**src/rtl/magnetron_control.sv**
```systemverilog
// magnetron_control: registered magnetron enable latched by start, dropped by stop/clear/door/timer.
// Define MAGNETRON_DEBOUNCE_EN to add counter filters on the start/stop/clear buttons.
module magnetron_control #(
  parameter int SYNC_STAGES     = 2,
  parameter int DEBOUNCE_CYCLES = 4
) (
  input  logic clk,
  input  logic resetn,
  input  logic startn,
  input  logic stopn,
  input  logic clearn,
  input  logic door_closed,
  input  logic timer_done,
  output logic Q
);
  // sync bit order: {startn, stopn, clearn, door_closed, timer_done}
  localparam logic [4:0] IDLE = 5'b11100;
  typedef enum logic {OFF, ON} state_t;
  state_t state, state_nx;
  logic [4:0] sync [SYNC_STAGES];
  logic [4:0] s;
  logic [2:0] btn;
  logic kill, go;
  generate
    if (SYNC_STAGES < 2 || SYNC_STAGES > 4 || DEBOUNCE_CYCLES < 1) begin : g_bad
      $error("magnetron_control: illegal SYNC_STAGES or DEBOUNCE_CYCLES");
    end
  endgenerate
  always_ff @(posedge clk or negedge resetn)
    if (!resetn) begin
      for (int i = 0; i < SYNC_STAGES; i++) sync[i] <= IDLE;
    end else begin
      sync[0] <= {startn, stopn, clearn, door_closed, timer_done};
      for (int i = 1; i < SYNC_STAGES; i++) sync[i] <= sync[i-1];
    end
  assign s = sync[SYNC_STAGES-1];
`ifdef MAGNETRON_DEBOUNCE_EN
  localparam int CW = DEBOUNCE_CYCLES > 1 ? $clog2(DEBOUNCE_CYCLES) : 1;
  logic [CW-1:0] cnt [3];
  // a filtered button follows its raw value only after DEBOUNCE_CYCLES disagreeing clocks
  always_ff @(posedge clk or negedge resetn)
    if (!resetn) begin
      btn <= 3'b111;
      for (int i = 0; i < 3; i++) cnt[i] <= '0;
    end else begin
      for (int i = 0; i < 3; i++)
        if (s[i+2] == btn[i]) cnt[i] <= '0;
        else if (cnt[i] == CW'(DEBOUNCE_CYCLES - 1)) begin
          btn[i] <= s[i+2];
          cnt[i] <= '0;
        end else cnt[i] <= cnt[i] + CW'(1);
    end
`else
  assign btn = s[4:2];
`endif
  assign kill = ~btn[1] | ~btn[0] | ~s[1] | s[0];
  assign go   = ~btn[2] & ~kill;
  always_comb state_nx = (state == OFF) ? (go ? ON : OFF) : (kill ? OFF : ON);
  always_ff @(posedge clk or negedge resetn)
    if (!resetn) state <= OFF;
    else state <= state_nx;
  assign Q = (state == ON);
endmodule

```
**config.mk**
```make
export PLATFORM = asap7
export DESIGN_NAME = magnetron_control
export DESIGN_NICKNAME = d
export VERILOG_FILES = /design/src/rtl/magnetron_control.sv
export SDC_FILE = /design/constraint.sdc
export NUM_CORES = 1
export LEC_CHECK = 0
export BUFFER_PORTS_ARGS = -buffer_cell BUFx2_ASAP7_75t_R
export CAP_MARGIN = 40
export CORE_AREA = 1.2 1.2 5.3 5.5
export CORNER = WC
export DETAILED_ROUTE_END_ITERATION = 8
export DIE_AREA = 0 0 6.5 6.7
export PLACE_DENSITY = 0.56
export RECOVER_POWER = 100
export SLEW_MARGIN = 20
export SYNTH_ARGS = -nofsm -noshare
export SYNTH_HDL_FRONTEND = slang
export SYNTH_SLANG_ARGS = --single-unit
```
**constraint.sdc**
```tcl
# times in ps, capacitances in fF
create_clock -name clk -period 285 [get_ports clk]
set_input_delay 28.5 -clock clk [delete_from_list [all_inputs] [get_ports clk]]
set_output_delay 28.5 -clock clk [all_outputs]
set_load 5 [all_outputs]
```
==> results of run 1 <==
[worst paths after layout]
check	from	end	slack [ps]	cells after the start
min	resetn	s[3]	13	3
max in group asynchronous	resetn	sync[5]	200	4
max	Q	Q	35	2
min in group clk	stopn	sync[8]	20	3
max reg2reg	s[2]	Q	79	2
min reg2reg	sync[7]	s[2]	65	1
[metal layers]
metal / vias to the layer above / routed length [microns]
M1: 116 / -
M7: - / 0
M6: 0 / 0
M2: 165 / 21
M4: 7 / 9
M3: 13 / 31
M5: 0 / 4
[stage by stage]
step,std cells,setup slack (ps),total power [uW],hold WS (ps),cell area (sq um)
after floorplan,32,84.1,31.7,-14.3,5.22
after global routing,86,23.1,60.5,12.4,7.84
after detailed placement,69,79.2,33.7,35.4,6.60
after global placement,69,81.2,33.7,35.2,6.60
final,86,34.8,57.6,12.6,7.84
after CTS,86,31.5,58.0,11.0,7.84
[cells in the mapped netlist]
cell / instances / area (sq um)
TIEHIx1: 1 / 0.0437
OR4x1: 1 / 0.102
AOI21x1: 1 / 0.117
INVx1: 8 / 0.350
DFFASRHQNx1: 11 / 4.17
[worst max-delay path: stages (launching register included)]
cell	delay, ps
DFFASRHQNx1	100
INVx1	19
BUFx2	43
[power by group through the flow]
stage | Sequential [uW] | Clock, uW | Combinational [uW]
after floorplan | 30.3 | 0 | 1.38
after detailed placement | 30.4 | 0 | 3.34
after global placement | 30.4 | 0 | 3.29
after CTS | 29.7 | 22.6 | 5.62
after global routing | 29.8 | 24.5 | 6.22
final | 29.7 | 22.2 | 5.68
[area by class of cell]
| cell class | count | share of cell area |
|---|---|---|
| Tap cell | 30 | 0.112 |
| Timing Repair Buffer | 20 | 0.186 |
| Sequential cell | 11 | 0.532 |
| Inverter | 8 | 0.0446 |
| Clock buffer | 4 | 0.0372 |
| Multi-Input combinational cell | 2 | 0.0279 |
| Tie cell | 11 | 0.0613 |
[flip-flops by register name, indices dropped and copies added, names as in the netlist]
name,flops
Q,1
sync,5
s,5
[cells by family (layout without fill, tap and decap cells)]
logic type | count (synthesis) | count (layout)
DFF | 11 | 11
AOI/OAI and AO/OA | 1 | 1
and+or+nand+nor | 1 | 1
other | 1 | 11
buffers and inverters | 8 | 32
==> flow_summary.toml, run 1 <==
[timing]
setup_viol = 0
drv_slew = 0
clock.fmax_mhz = 4000
finalSetupTns_ps = 0
hold_viol = 0
tightest_slew_ps = 61.8
relSlewSlack = 0.807
worst_clock_skew_ps = 3.67
rsz0062_at_grt = "false"
layout_worst_path_cycle_share = 0.878
fin_crit_ps = 250

[critical_path]
required_ps = 257
startpoint_type = "flop"
critPathArrivalTime_ps = 222
endpoint_kind = "primary output"
worst-path-max-fanout = 2
path_class = "reg2out"

[power]
internal-power_uw = 43.2
clkPwrFrac = 0.386
power.share.switching = 0.250
powerDensity_nw_per_um2 = 7350
peakVddDrop_mv = 1.23
p_switching_uw = 14.4
power_frac_comb = 0.099
power.leakage_uw = 0.0563
pwr-share-seq = 0.516

[routing]
route.detailed.drc = 0
drtAntennaViolNets = 0
num_vias = 301
first_iter_violations = 10
via_per_inst = 3.50
first_pass_iters = 2
routed_wirelength_microns = 65
wl_per_cell_microns = 0.756

[floorplanning]
placementRows = 15
fp.dieW_microns = 6.50
chipHeight_microns = 6.70
io_pins = 8
initial_core_util = 0.292
die_area_sq_um = 43.6
core_sq_um = 16.4

[synthesis]
synth.avg_cell_area_sq_um = 0.217
synth_xor_area_frac = 0
synthCells = 22
syn_area_sq_um = 4.78
synth_simple_gate_area_frac = 0.0213
synth-compound-area-share = 0.0244
yosys.area_share.adder = 0
yosys.cell_types.count = 5
yosysWarnings = 1
ys_ff_latch = 11
ys_seq_area_frac = 0.872
synth_comb_area_leader = "buffers and inverters"

[finish]
fin_util = 0.478
antenna-diode-count = 0
final_common_cell = "BUFx2"
final_cell_mix = "BUFx2 (24), DFFASRHQNx1 (11), TIEHIx1 (11)"
nets = 64
fillerInstances = 94
ff_latch_area_sq_um = 4.17
drive_gt1_frac = 0.429
multi_input_area_sq_um = 0.219
area_growth_pct = 64.0

[run_status]
status = "completed"

[placement]
place.port_buffers = 7
dp_hpwl_microns = 43.2
gp_congestion = 0.447

[global_routing]
busiest_layer = "M2"
grt_util_m2 = 0.0435
gr-total-overflow = 0
use_m3 = 0.0434
grt_use_total = 0.0261
grt_max_degree = 8
grt_pass1_vias = 309
grt_pass1_wl_microns = 129
gr-usage-m4 = 0.0213

[cts]
clock_sinks = 11
cts_resized = 0
postCtsSetupRepairBufs = 0
cts_tree = "done"
cts_buffer_depth = 2
hold_buffers = 13
path_clk_slew_ps = 30
h-tree-depth = 1
clock_latency_ps = 58
cts_buffers = 3
cts-root-buf = "BUFx2"

[run]
cap_viol_max_count = 0

[worst_hold_path]
hold_path.class = "in2async"
No activity file was read; power rests on OpenSTA's default activity.
==> run 2: changes to the inputs <==
- ABC_AREA: not set -> 1
- PLACE_DENSITY: 0.56 -> 0.58
==> run 2 against run 1 <==
Non-clock buffer count unchanged. Register-to-register slack improved by 11 ps. Area after synthesis up 8.2%. Utilization grew 2.0 points. Synthesized cell count is 4.5% higher. Sequential share of layout area down 2.2 points. Maximum frequency shrank 1.8%. Largest power group unchanged.
==> flow_summary.toml, run 2 <==
[synthesis]
ys_seq_area_frac = 0.806
synth-main-ff-cell = "DFFASRHQNx1"
post-synth-top-area-cell = "DFFASRHQNx1"
synth_top_area_share = 0.806
synthTopCellsByArea = "DFFASRHQNx1 (81%), NOR3x2 (5.6%), INVx1 (5.1%)"
synthTopCellsByCount = "DFFASRHQNx1 (11), INVx1 (6)"
synthArstFlopShare = 1.00
synthCells = 23
ys_ff_latch = 11
yosys.cell_types.count = 8
yosysMostFrequentCell = "DFFASRHQNx1"
synth.avg_cell_area_sq_um = 0.225
syn_area_sq_um = 5.18
yosysWarnings = 1

[routing]
dr_wl_m4_microns = 8
drt-m2-wl_microns = 21
routed_wirelength_microns = 77
dr.max_layer_used = "M5"
drtAntennaViolNets = 0
via_per_inst = 3.30
num_vias = 287
first_pass_iters = 2
route.detailed.drc = 0
first_iter_violations = 3
wl_m3_microns = 43
wl_per_cell_microns = 0.885

[timing]
layout_worst_path_cycle_share = 0.894
tightest_slew_ps = 62.9
fin_crit_ps = 255
clock.fmax_mhz = 3920
finalSetupTns_ps = 0
rsz0062_at_grt = "false"
worst_clock_skew_ps = 3.97
drv_slew = 0
worst_slack_ps = 30.2
setup_viol = 0
hold_viol = 0
relSlewSlack = 0.804

[run_status]
status = "completed"

[critical_path]
path_class = "reg2out"
critPathArrivalTime_ps = 226
worstSetupStartpoint = "Q"
reg2reg_depth = 3
r2r_end = "Q"
required_ps = 257
crit_path_end = "Q"
endpoint_kind = "primary output"
reg2reg_from = "Q"
startpoint_type = "flop"
ff2ff_setup_slack_ps = 90
worst-path-max-fanout = 2

[cts]
postCtsSetupRepairBufs = 0
path_clk_slew_ps = 31
clock_latency_ps = 58
cts_buffers = 3
h-tree-depth = 1
clock_sinks = 11
cts-root-buf = "BUFx2"
cts_buffer_depth = 2
cts_tree = "done"
cts_resized = 0

[global_routing]
grt_max_degree = 8
grt_pass1_vias = 370
grt_pass1_wl_microns = 142
grt_use_total = 0.0295
gr-total-overflow = 0

[placement]
dp_hpwl_microns = 45.9
place.port_buffers = 7
gp_congestion = 0.449
placed_area_sq_um = 7.00
post-place-ws_ps = 93.3

[power]
power.leakage_uw = 0.0612
peakVddDrop_mv = 1.57
powerDensity_nw_per_um2 = 7160

[floorplanning]
die_area_sq_um = 43.6
core_sq_um = 16.4
initial_core_util = 0.316
chipHeight_microns = 6.70
fp.dieW_microns = 6.50
io_pins = 8
placementRows = 15

[finish]
area_growth_pct = 58.0
antenna-diode-count = 0
fin_util = 0.499
final_common_cell = "BUFx2"
final_cell_mix = "BUFx2 (24), DFFASRHQNx1 (11), TIEHIx1 (11)"
finalInstanceArea_sq_um = 8.18
nets = 65
drive_gt1_frac = 0.474

[worst_hold_path]
hold_path.class = "in2async"

[run]
cap_viol_max_count = 0
-- run 2: cell count changes after synthesis --
| cell | previous run | this run |
|---|---|---|
| OR4x1 | 1 | 0 |
| AOI21x1 | 1 | 0 |
| INVx1 | 8 | 6 |
| INVx4 | 0 | 1 |
| OR2x2 | 0 | 1 |
| NAND2x1 | 0 | 1 |
| NOR3x2 | 0 | 1 |
| NOR2x2 | 0 | 1 |
-- run 2: final cells by class --
cell class	instances	area [sq um]
Clock buffer	4	0.292
Fill cell	91	8.22
Inverter	7	0.350
Multi-Input combinational cell	4	0.554
Sequential cell	11	4.17
Tap cell	30	0.875
Tie cell	11	0.481
Timing Repair Buffer	20	1.46
-- run 2: worst min path at each step --
stage,endpoint,slack [ps],cells after the start,from
after floorplan,s[2],-14,0,resetn
after global placement,sync[5],35,1,timer_done
after detailed placement,sync[6],35,1,door_closed
after CTS,s[2],15,3,resetn
after global routing,sync[9],16,3,resetn
final,sync[9],13,3,resetn
-- run 2: layer usage --
metal / up-vias / global-route usage
M4: 7 / 0.0223
M5: 0 / 0.0185
M6: 0 / 0
M2: 152 / 0.0383
M7: - / 0
M1: 117 / -
M3: 11 / 0.0663
-- run 2: critical path, cell delays in order (launching register included) --
cell and delay, ps:
DFFASRHQNx1 107, INVx4 18, BUFx2 43
-- run 2: metrics by stage --
step	cells	hold slack [ps]	total power [uW]
after floorplan	33	-14.3	32.7
after global placement	70	35.2	34.6
after detailed placement	70	35.4	34.8
after CTS	87	14.7	58.9
after global routing	87	15.9	61.1
final	87	12.9	58.6
-- run 2: cell families (layout without fill, tap and decap cells) --
logic type / Yosys count / after routing / synth area share
buf+inv: 7 / 31 / 0.0676
flops: 11 / 11 / 0.806
other cells: 1 / 11 / 0.00845
simple gates: 4 / 4 / 0.118
-- run 2: report_power, final --
group / internal (uW) / switching [uW] / leakage, uW / total, uW
combinational: 3.19 / 3.27 / 0.0306 / 6.49
clock: 11.0 / 11.3 / 0.00377 / 22.3
sequential: 29.2 / 0.550 / 0.0269 / 29.8
total: 43.4 / 15.1 / 0.0612 / 58.6
-- run 2: repair_timing --
action,4_1_cts,5_1_grt
endpoints found under the hold margin,16,0
hold buffers,13,0
endpoints found under the setup margin,0,0
==> run 3: changes to the inputs <==
- CELL_PAD_IN_SITES_DETAIL_PLACEMENT: not set -> 0
- CELL_PAD_IN_SITES_GLOBAL_PLACEMENT: not set -> 1
- PLACE_DENSITY: 0.58 -> 0.65
- SLEW_MARGIN: 20 -> not set
==> run 3 against run 2 <==
Highest routed layer unchanged. Worst hold slack worse by 0.35 ps. Total power shrank 0.18%. Utilization is the same. Register-to-register slack hardly changed.
==> flow_summary.toml, run 3 (synthesis gave the netlist of run 2 again) <==
[run_status]
status = "completed"

[routing]
first_iter_violations = 9
wl_m3_microns = 37
drt-m2-wl_microns = 21
first_pass_iters = 2
via_per_inst = 3.46
dr_wl_m4_microns = 7
route.detailed.drc = 0
routed_wirelength_microns = 68
num_vias = 301
drtAntennaViolNets = 0
wl_per_cell_microns = 0.782

[floorplanning]
die_area_sq_um = 43.6
chipHeight_microns = 6.70
core_sq_um = 16.4
io_pins = 8
initial_core_util = 0.316
placementRows = 15
fp.dieW_microns = 6.50

[critical_path]
reg2reg_from = "Q"
crit_slowest_cell = "DFFASRHQNx1"
worstSetupStartpoint = "Q"
startpoint_type = "flop"
crit_path_max_incr_delay_ps = 107
required_ps = 257
worst-path-buf-inv = 2
critPathArrivalTime_ps = 226
worst-path-max-fanout = 2
crit_family = "flip-flops"
endpoint_kind = "primary output"
path_class = "reg2out"
path_cells = "INVx4 > BUFx2"

[timing]
hold_viol = 0
rsz0062_at_grt = "false"
fin_crit_ps = 254
clock.fmax_mhz = 3930
worst_clock_skew_ps = 3.97
holdWs_ps = 12.6
finalSetupTns_ps = 0
setup_viol = 0
tightest_slew_ps = 62.0
drv_slew = 0
layout_worst_path_cycle_share = 0.893
relSlewSlack = 0.806

[cts]
cts_tree = "done"
cts-root-buf = "BUFx2"
cts_buffer_depth = 2
path_clk_slew_ps = 31
h-tree-depth = 1
clock_latency_ps = 58
clock_sinks = 11
cts_buffers = 3

[finish]
finalInstanceArea_sq_um = 8.18
final_common_cell = "BUFx2"
nets = 65
fillerInstances = 90
drive_gt1_frac = 0.474
antenna-diode-count = 0
multi_input_area_sq_um = 0.554
ff_latch_area_sq_um = 4.17
final_cell_mix = "BUFx2 (24), DFFASRHQNx1 (11), TIEHIx1 (11)"
area_growth_pct = 58.0

[placement]
placed_area_sq_um = 7.00
dp_hpwl_microns = 41.5
place.port_buffers = 7
gp_congestion = 0.450

[power]
peakVddDrop_mv = 1.38
power.leakage_uw = 0.0612
powerDensity_nw_per_um2 = 7150

[global_routing]
grt_max_degree = 8
gr-total-overflow = 0
grt_use_total = 0.0264
grt_pass1_wl_microns = 130
grt_pass1_vias = 330

[worst_hold_path]
hold_path.class = "in2async"

[run]
cap_viol_max_count = 0
[run 3: cell counts in the layout (fill, tap and decap cells not counted)]
No cell type changed its count.
[run 3: metrics by stage]
step	worst slack, ps	utilization	power, uW	std cells
final	30.6	0.499	58.5	87
after global routing	21.0	0.499	61.4	87
after CTS	25.6	0.502	58.9	87
after detailed placement	92.4	0.427	34.7	70
after global placement	93.7	0.427	34.6	70
after floorplan	80.0	-	32.7	33
[run 3: power breakdown]
part,leakage (uW),switching [uW],internal (uW)
Sequential,0.0269,0.535,29.2
Clock,0.00377,11.2,11.0
Combinational,0.0306,3.23,3.19
Total,0.0612,15.0,43.4
[run 3: timing repair]
item	CTS	global route
hold buffers	13	0
hold endpoints to repair	16	0
gates resized for setup	0	0
setup buffers	0	0
[run 3: worst min-delay path, stage by stage]
cell	delay (ps)
BUFx2	19
BUFx2	23
BUFx2	41
[run 3: per-layer routing]
metal | GRT usage | share of wire
M2 | 0.0358 | 0.31
M3 | 0.0556 | 0.54
M4 | 0.0213 | 0.10
M5 | 0.0185 | 0.015
M6 | 0 | 0
M7 | 0 | 0
[run 3: cell type report]
type / count / share of cell area
inverter: 7 / 0.0428
tap: 30 / 0.107
timing repair buffer: 20 / 0.178
sequential: 11 / 0.510
clock buffer: 4 / 0.0357
tie: 11 / 0.0588
multi-input combinational: 4 / 0.0677
[run 3: path summary, 6_finish.rpt]
path | end | slack [ps] | cells past startpoint
worst min-delay path | sync[7] | 13 | 3
max in group asynchronous | sync[5] | 198 | 4
worst max-delay path | Q | 31 | 2
worst min register to register | s[3] | 66 | 1
min in group clk | sync[6] | 20 | 3
worst max register to register | Q | 91 | 3
